==> config.mk <==
export PLATFORM = asap7
export DESIGN_NAME = tx_prio_sched
export DESIGN_NICKNAME = d
export VERILOG_FILES = /design/src/rtl/tx_sched_pkg.sv /design/src/rtl/tx_prio_sel.sv /design/src/rtl/tx_prio_sched.sv
export SDC_FILE = /design/constraint.sdc
export NUM_CORES = 1
export LEC_CHECK = 0
export ABC_CLOCK_PERIOD_IN_PS = 550
export BUFFER_PORTS_ARGS = -buffer_cell BUFx2_ASAP7_75t_R
export CAP_MARGIN = 20
export CORE_AREA = 2 2 14.5 14.7
export CORNER = BC
export CTS_CLUSTER_SIZE = 10
export DETAILED_ROUTE_END_ITERATION = 6
export DIE_AREA = 0 0 16.5 16.7
export MAX_ROUTING_LAYER = M5
export PLACE_DENSITY = 0.83
export REMOVE_ABC_BUFFERS = 1
export SLEW_MARGIN = 20
export SYNTH_ARGS = -nofsm -noshare
export SYNTH_HDL_FRONTEND = slang
export SYNTH_SLANG_ARGS = --single-unit
==> constraint.sdc <==
# times in ps, capacitances in fF
create_clock -name clk -period 550 [get_ports clk]
set_input_delay 137.5 -clock clk [delete_from_list [all_inputs] [get_ports clk]]
set_output_delay 137.5 -clock clk [all_outputs]
set_load 1 [all_outputs]
==> src/rtl/tx_sched_pkg.sv <==
// Shared types for the transmit priority scheduler: ID width, FSM encoding
// and the per-slot record.
package tx_sched_pkg;
  localparam int ID_W = 11;

  typedef enum logic [1:0] {
    ST_IDLE   = 2'd0,
    ST_SELECT = 2'd1,
    ST_REQ    = 2'd2,
    ST_ACTIVE = 2'd3
  } tx_state_e;

  typedef struct packed {
    logic [ID_W-1:0] id;
    logic            pend;
  } slot_t;
endpackage

==> src/rtl/tx_prio_sel.sv <==
// Combinational winner finder: lowest ID among pending slots, lowest index
// on equal IDs.
module tx_prio_sel
  import tx_sched_pkg::*;
#(
  parameter int NBUF = 4,
  parameter int IDXW = 2
) (
  input  logic [NBUF-1:0]      pend_i,
  input  logic [NBUF*ID_W-1:0] ids_i,
  output logic                 win_vld,
  output logic [IDXW-1:0]      win_idx,
  output logic [ID_W-1:0]      win_id
);
  always_comb begin
    win_vld = 1'b0;
    win_idx = '0;
    win_id  = '0;
    // Strict less-than keeps the earlier (lower) index on ties.
    for (int i = 0; i < NBUF; i++) begin
      if (pend_i[i] && (!win_vld || (ids_i[i*ID_W +: ID_W] < win_id))) begin
        win_vld = 1'b1;
        win_idx = IDXW'(i);
        win_id  = ids_i[i*ID_W +: ID_W];
      end
    end
  end
endmodule

==> src/rtl/tx_prio_sched.sv <==
// Transmit scheduler: holds NBUF pending frames, offers the lowest ID to the
// bit-stream transmitter and tracks it to success, retry, loss or abort.
module tx_prio_sched
  import tx_sched_pkg::*;
#(
  parameter int NBUF      = 4,
  parameter int IDXW      = 2,
  parameter int RETRY_MAX = 16,
  parameter int RCW       = 5
) (
  input  logic            clk,
  input  logic            g_rst,
  input  logic            ld_en,
  input  logic [IDXW-1:0] ld_idx,
  input  logic [ID_W-1:0] ld_id,
  input  logic [NBUF-1:0] abort_req,
  input  logic            bus_idle,
  input  logic            sof_sent,
  input  logic            arbtr_lost,
  input  logic            tx_lst_bit_eof,
  input  logic            tx_err_pre,
  output logic            tx_req,
  output logic [ID_W-1:0] tx_prio_id,
  output logic [IDXW-1:0] tx_idx,
  output logic [NBUF-1:0] pend,
  output logic [NBUF-1:0] tx_done,
  output logic [NBUF-1:0] tx_fail
);
  tx_state_e             state_q;
  slot_t     [NBUF-1:0]  slot_q;
  logic      [IDXW-1:0]  tx_idx_q;
  logic      [ID_W-1:0]  tx_id_q;
  logic                  tx_req_q;
  logic      [NBUF-1:0]  done_q, fail_q;
  logic      [RCW-1:0]   retry_q, retry_inc;
  logic                  abort_pnd_q;

  logic [NBUF-1:0]      pend_vec;
  logic [NBUF*ID_W-1:0] id_vec;
  logic                 win_vld, pre_vld;
  logic [IDXW-1:0]      win_idx;
  logic [0:0]           pre_idx;
  logic [ID_W-1:0]      win_id, pre_id;

  always_comb begin
    pend_vec = '0;
    id_vec   = '0;
    for (int i = 0; i < NBUF; i++) begin
      pend_vec[i]               = slot_q[i].pend;
      id_vec[i*ID_W +: ID_W]    = slot_q[i].id;
    end
  end

  tx_prio_sel #(.NBUF(NBUF), .IDXW(IDXW)) u_sel (
    .pend_i (pend_vec),
    .ids_i  (id_vec),
    .win_vld(win_vld),
    .win_idx(win_idx),
    .win_id (win_id)
  );

  // Two-entry compare: index 0 is the requested frame, index 1 the incoming load.
  tx_prio_sel #(.NBUF(2), .IDXW(1)) u_pre (
    .pend_i ({ld_en, 1'b1}),
    .ids_i  ({ld_id, tx_id_q}),
    .win_vld(pre_vld),
    .win_idx(pre_idx),
    .win_id (pre_id)
  );

  logic            locked, ld_lower, preempt, abort_hit, lim_hit;
  logic            fin_ok, fin_err, fin_lost, fin_fail;
  logic [NBUF-1:0] act_sel, ld_hit, abort_clr;

  always_comb begin
    // The slot counts as on the wire from the sof_sent cycle onwards.
    locked = (state_q == ST_ACTIVE) || ((state_q == ST_REQ) && sof_sent);
    for (int i = 0; i < NBUF; i++) begin
      act_sel[i]   = locked && (tx_idx_q == IDXW'(i));
      ld_hit[i]    = ld_en && (ld_idx == IDXW'(i)) && !act_sel[i];
      abort_clr[i] = abort_req[i] && slot_q[i].pend && !ld_hit[i] && !act_sel[i];
    end
    ld_lower  = pre_vld && pre_idx[0] && (pre_id < tx_id_q);
    preempt   = ld_lower || ld_hit[tx_idx_q] || abort_req[tx_idx_q] ||
                !win_vld || (win_idx != tx_idx_q);
    abort_hit = abort_pnd_q || abort_req[tx_idx_q];
    retry_inc = retry_q + RCW'(1);
    lim_hit   = (RETRY_MAX != 0) && (retry_inc == RCW'(RETRY_MAX));
    fin_ok    = (state_q == ST_ACTIVE) && tx_lst_bit_eof && !tx_err_pre;
    fin_err   = (state_q == ST_ACTIVE) && tx_err_pre;
    fin_lost  = (state_q == ST_ACTIVE) && arbtr_lost && !tx_lst_bit_eof && !tx_err_pre;
    fin_fail  = (fin_err && (lim_hit || abort_hit)) || (fin_lost && abort_hit);
  end

  // Handshake: tx_req stays high until sof_sent is seen in REQ; the frame is
  // then owned by the transmitter until eof, error or arbitration loss.
  always_ff @(posedge clk or posedge g_rst) begin
    if (g_rst) begin
      state_q     <= ST_IDLE;
      slot_q      <= '0;
      tx_idx_q    <= '0;
      tx_id_q     <= '0;
      tx_req_q    <= 1'b0;
      done_q      <= '0;
      fail_q      <= '0;
      retry_q     <= '0;
      abort_pnd_q <= 1'b0;
    end else begin
      done_q <= '0;
      fail_q <= abort_clr;
      for (int i = 0; i < NBUF; i++) begin
        if (ld_hit[i]) begin
          slot_q[i].id   <= ld_id;
          slot_q[i].pend <= 1'b1;
        end else if (abort_clr[i]) begin
          slot_q[i].pend <= 1'b0;
        end
      end
      case (state_q)
        ST_IDLE: if ((|pend_vec) && bus_idle) state_q <= ST_SELECT;
        ST_SELECT: begin
          if (win_vld) begin
            tx_idx_q <= win_idx;
            tx_id_q  <= win_id;
            tx_req_q <= 1'b1;
            state_q  <= ST_REQ;
            if (win_idx != tx_idx_q) retry_q <= '0;
          end else begin
            state_q <= ST_IDLE;
          end
        end
        ST_REQ: begin
          if (sof_sent) begin
            tx_req_q    <= 1'b0;
            abort_pnd_q <= abort_req[tx_idx_q];
            state_q     <= ST_ACTIVE;
          end else if (preempt) begin
            tx_req_q <= 1'b0;
            state_q  <= ST_SELECT;
          end
        end
        ST_ACTIVE: begin
          if (abort_req[tx_idx_q]) abort_pnd_q <= 1'b1;
          if (fin_ok) begin
            done_q[tx_idx_q]      <= 1'b1;
            slot_q[tx_idx_q].pend <= 1'b0;
            retry_q               <= '0;
          end else if (fin_err) begin
            retry_q <= fin_fail ? '0 : retry_inc;
          end
          if (fin_fail) begin
            fail_q[tx_idx_q]      <= 1'b1;
            slot_q[tx_idx_q].pend <= 1'b0;
          end
          if (fin_ok || fin_err || fin_lost) begin
            abort_pnd_q <= 1'b0;
            state_q     <= ST_IDLE;
          end
        end
        default: state_q <= ST_IDLE;
      endcase
    end
  end

  assign tx_req     = tx_req_q;
  assign tx_prio_id = tx_id_q;
  assign tx_idx     = tx_idx_q;
  assign pend       = pend_vec;
  assign tx_done    = done_q;
  assign tx_fail    = fail_q;
endmodule

==> key figures <==
Cells and area
  – Layout Cells excl Fill: 961
  – Layout Utilization: 70.0%
  – Synth-to-Final Area Change: 13.6%
  – ANT cells: 0
  – Layout fillers: 780
  – Reg area: 29.6 um^2
  – Most frequent cells in the layout: OA21x2, DFFASRHQNx1, TIEHIx1, NAND2x1, INVx1
  – Multi-input gate area: 58.1 um^2
  – # nets final: 889
  – Layout cell share with drive strength beyond 1: 42.8%
  – Commonest non-fill, non-tap cell in the layout: OA21x2

Hold path
  – Tightest Hold Check Type: reg -> reg
  – WHS Path Cells: 1

Pwr
  – Final Total Pwr: 1780 uW
  – Worst VDD drop: 0.00408 V
  – Pwr Density: 16,500 nW/um^2
  – LEAKAGE: 0.0609 uW

Clock tree
  – H-Tree Depth: 3
  – Cts hold-fix bufs: 0
  – CTS Buffer Depth: 2
  – Root Driver: BUFx4
  – CTS sink cnt: 78
  – CTS clk-pin slew, worst paths: 20 ps
  – Worst-skew pair later-pin latency: 49 ps
  – CTS Buf Count: 9
  – CTS tree: done

Die
  – # rows: 46
  – Die extent in y: 16.7 um
  – Ports: 51
  – Die area: 276 um^2
  – Area of the core: 154 um^2
  – Initial Util: 61.6%
  – Die X: 16.5 um

Drt
  – Final ANT Viol Nets: 0
  – Vias/cell: 7.68
  – Initial drt markers: 191
  – Drt drc: 0
  – First-pass DRT Iterations: 4
  – Final wirelength: 2150 um
  – Wire length per cell: 2.24 um
  – Vias: 7,380

Worst setup path
  – Worst-path fanout max: 10
  – CP Launch Type: register
  – Required time worst endpoint: 585 ps
  – Worst Setup Path Type: reg -> reg
  – Crit. End Element: register
  – Setup slack, reg-to-reg: 2 ps
  – Crit path arrival time: 583 ps
  – R2R depth: 22

STA
  – Worst Slack Setup Final: 2.31 ps
  – Period utilization: 99.6%
  – RSZ-0062 raised after global routing: true
  – TNS Setup: 0 ps
  – Final Hold Vio Count: 0
  – Peak Freq: 1830 MHz
  – Final setup vio count: 0
  – Slew at the pin closest to its max-slew limit: 160 ps
  – Final worst path period need: 548 ps
  – Rel. slew slack: 50.1%
  – Setup Skew: 3.46 ps
  – Fin. max-slew vios: 0

Global route
  – First-pass GRT wire length: 3360 um
  – Vias in the first global route: 6,593
  – Total Routing Usage GR: 12.2%
  – Total gr overflow: 0
  – Largest net degree at the start of global routing: 41

Synthesis
  – Post-synthesis sequential area ratio: 31.1%
  – Syn Inst Count: 713
  – Synth Area per Inst: 0.133 um^2
  – Async SR Flop Fraction: 100%
  – Flops & latches, synth: 78
  – Ys flop type: DFFASRHQNx1
  – Mapped Area: 95.1 um^2
  – Synth warnings: 1
  – Synth cell types: 57

Flow run
  – MaxCap Viol Count: 0

Placement
  – Post-DP HPWL: 1640 um
  – Dpl cells: 924
  – Routability cong.: 0.643
  – Port Buffers: 50
  – Post-Place Worst Slack: -8.11 ps

Status
  – Outcome: completed
-- path summary, 6_finish.rpt --
path	start	end
worst max-delay path	pend[0]	tx_prio_id[9]
worst min-delay path	retry_q[4]	retry_q[4]
worst max register to register	pend[0]	tx_prio_id[9]
worst min register to register	retry_q[4]	retry_q[4]
max in group asynchronous	g_rst	id_vec[18]
min in group asynchronous	g_rst	tx_prio_id[0]
-- power by group --
group	internal, uW	total [uW]	switching (uW)
Sequential	300	426	126
Combinational	626	1200	574
Clock	79.3	157	77.7
Total	1010	1780	778
-- cells in the mapped netlist (all sizes together), types with 2 or more instances --
cell type | count | share of area, %
OAI22 | 11 | 1.7
OA21 | 79 | 8.5
AO21 | 36 | 3.4
DFFASRHQN | 78 | 31
NAND2 | 80 | 7.4
OA211 | 30 | 3.7
AOI21 | 20 | 2.5
AO222 | 2 | 0.37
AO31 | 10 | 2.5
AO32 | 3 | 0.37
OR2 | 24 | 2.3
OA31 | 3 | 0.69
OR4 | 11 | 1.2
OA22 | 5 | 0.77
XNOR2 | 4 | 0.69
NOR2 | 31 | 2.9
AND4 | 14 | 1.5
MAJ | 12 | 1.7
AO22 | 10 | 1.4
AND2 | 33 | 3.2
AOI211 | 6 | 1.1
AO221 | 3 | 0.46
AND3 | 15 | 1.4
OR5 | 3 | 0.37
BUF | 44 | 5.0
OR3 | 34 | 3.3
AO211 | 15 | 3.7
NOR3 | 4 | 0.67
OAI21 | 11 | 1.3
INV | 74 | 3.4
-- through the flow --
stage,hold slack [ps],area (um^2)
CTS,40.5,107
global placement,40.0,103
finish,40.8,108
global route,41.1,108
detailed placement,39.8,103
floorplan,38.0,93.7
-- cell families (layout without fill, tap and decap cells) --
kind of cell             count (synthesis)  count (layout)  synth area share [%]
XOR/XNOR                                 5               5                 0.859
flip-flops                              78              78                  31.1
adder cells (fa/ha/maj)                 12              12                  1.66
AO/OA/AOI/OAI                          248             249                  33.1
AND/OR/NAND/NOR                        251             251                  24.8
other                                    1              78                0.0460
buffers and inverters                  118             196                  8.44
-- critical path, stage by stage, from the launching register on --
cell         delay [ps]
DFFASRHQNx1          54
BUFx3                25
OR2x2                20
AO222x2              35
AO211x2              23
OA211x2              29
OR3x1                22
OR3x2                28
XNOR2x1              18
OR4x1                26
AO21x2               20
AO21x2               22
BUFx6f               17
NAND2x2              14
OA21x2               28
BUFx3                16
OAI22x1              11
AO31x2               20
AO211x2              24
AOI21x1              23
BUFx3                22
OA21x2               15
OA21x2               15
-- state kept, by name (all words and copies together), names as in the netlist --
name and cells:
tx_done 4, tx_fail 4, state_q 2, retry_q 5, tx_req 1, pend 4
id_vec 44, abort_pnd_q 1, tx_idx 2, tx_prio_id 11
-- final cells by class --
type / count / area share [%]
Inverter: 74 / 3.02
Timing Repair Buffer: 106 / 8.35
Tie cell: 78 / 3.16
Clock inverter: 3 / 0.257
Tap cell: 92 / 2.48
Clock buffer: 13 / 1.55
Multi-Input combinational cell: 517 / 53.8
Sequential cell: 78 / 27.4
-- metal layers --
| layer | vias to the layer above | GRT usage, % | wire length, um |
|---|---|---|---|
| M5 | 0 | 2.22 | 53 |
| M2 | 4069 | 21.4 | 767 |
| M6 | 0 | - | 0 |
| M3 | 522 | 19.5 | 1100 |
| M7 | - | - | 0 |
| M1 | 2738 | - | - |
| M4 | 51 | 2.21 | 229 |
-- timing repair --
| item | in CTS | in global routing |
|---|---|---|
| pin swaps | 2 | 16 |
| cloned | 2 | 1 |
| endpoints found under the hold margin | 0 | 0 |
| setup buffers | 9 | 9 |
| setup endpoints to repair | 12 | 16 |
| resized for setup | 7 | 11 |
Note: power is estimated with default switching activity, not from simulation.
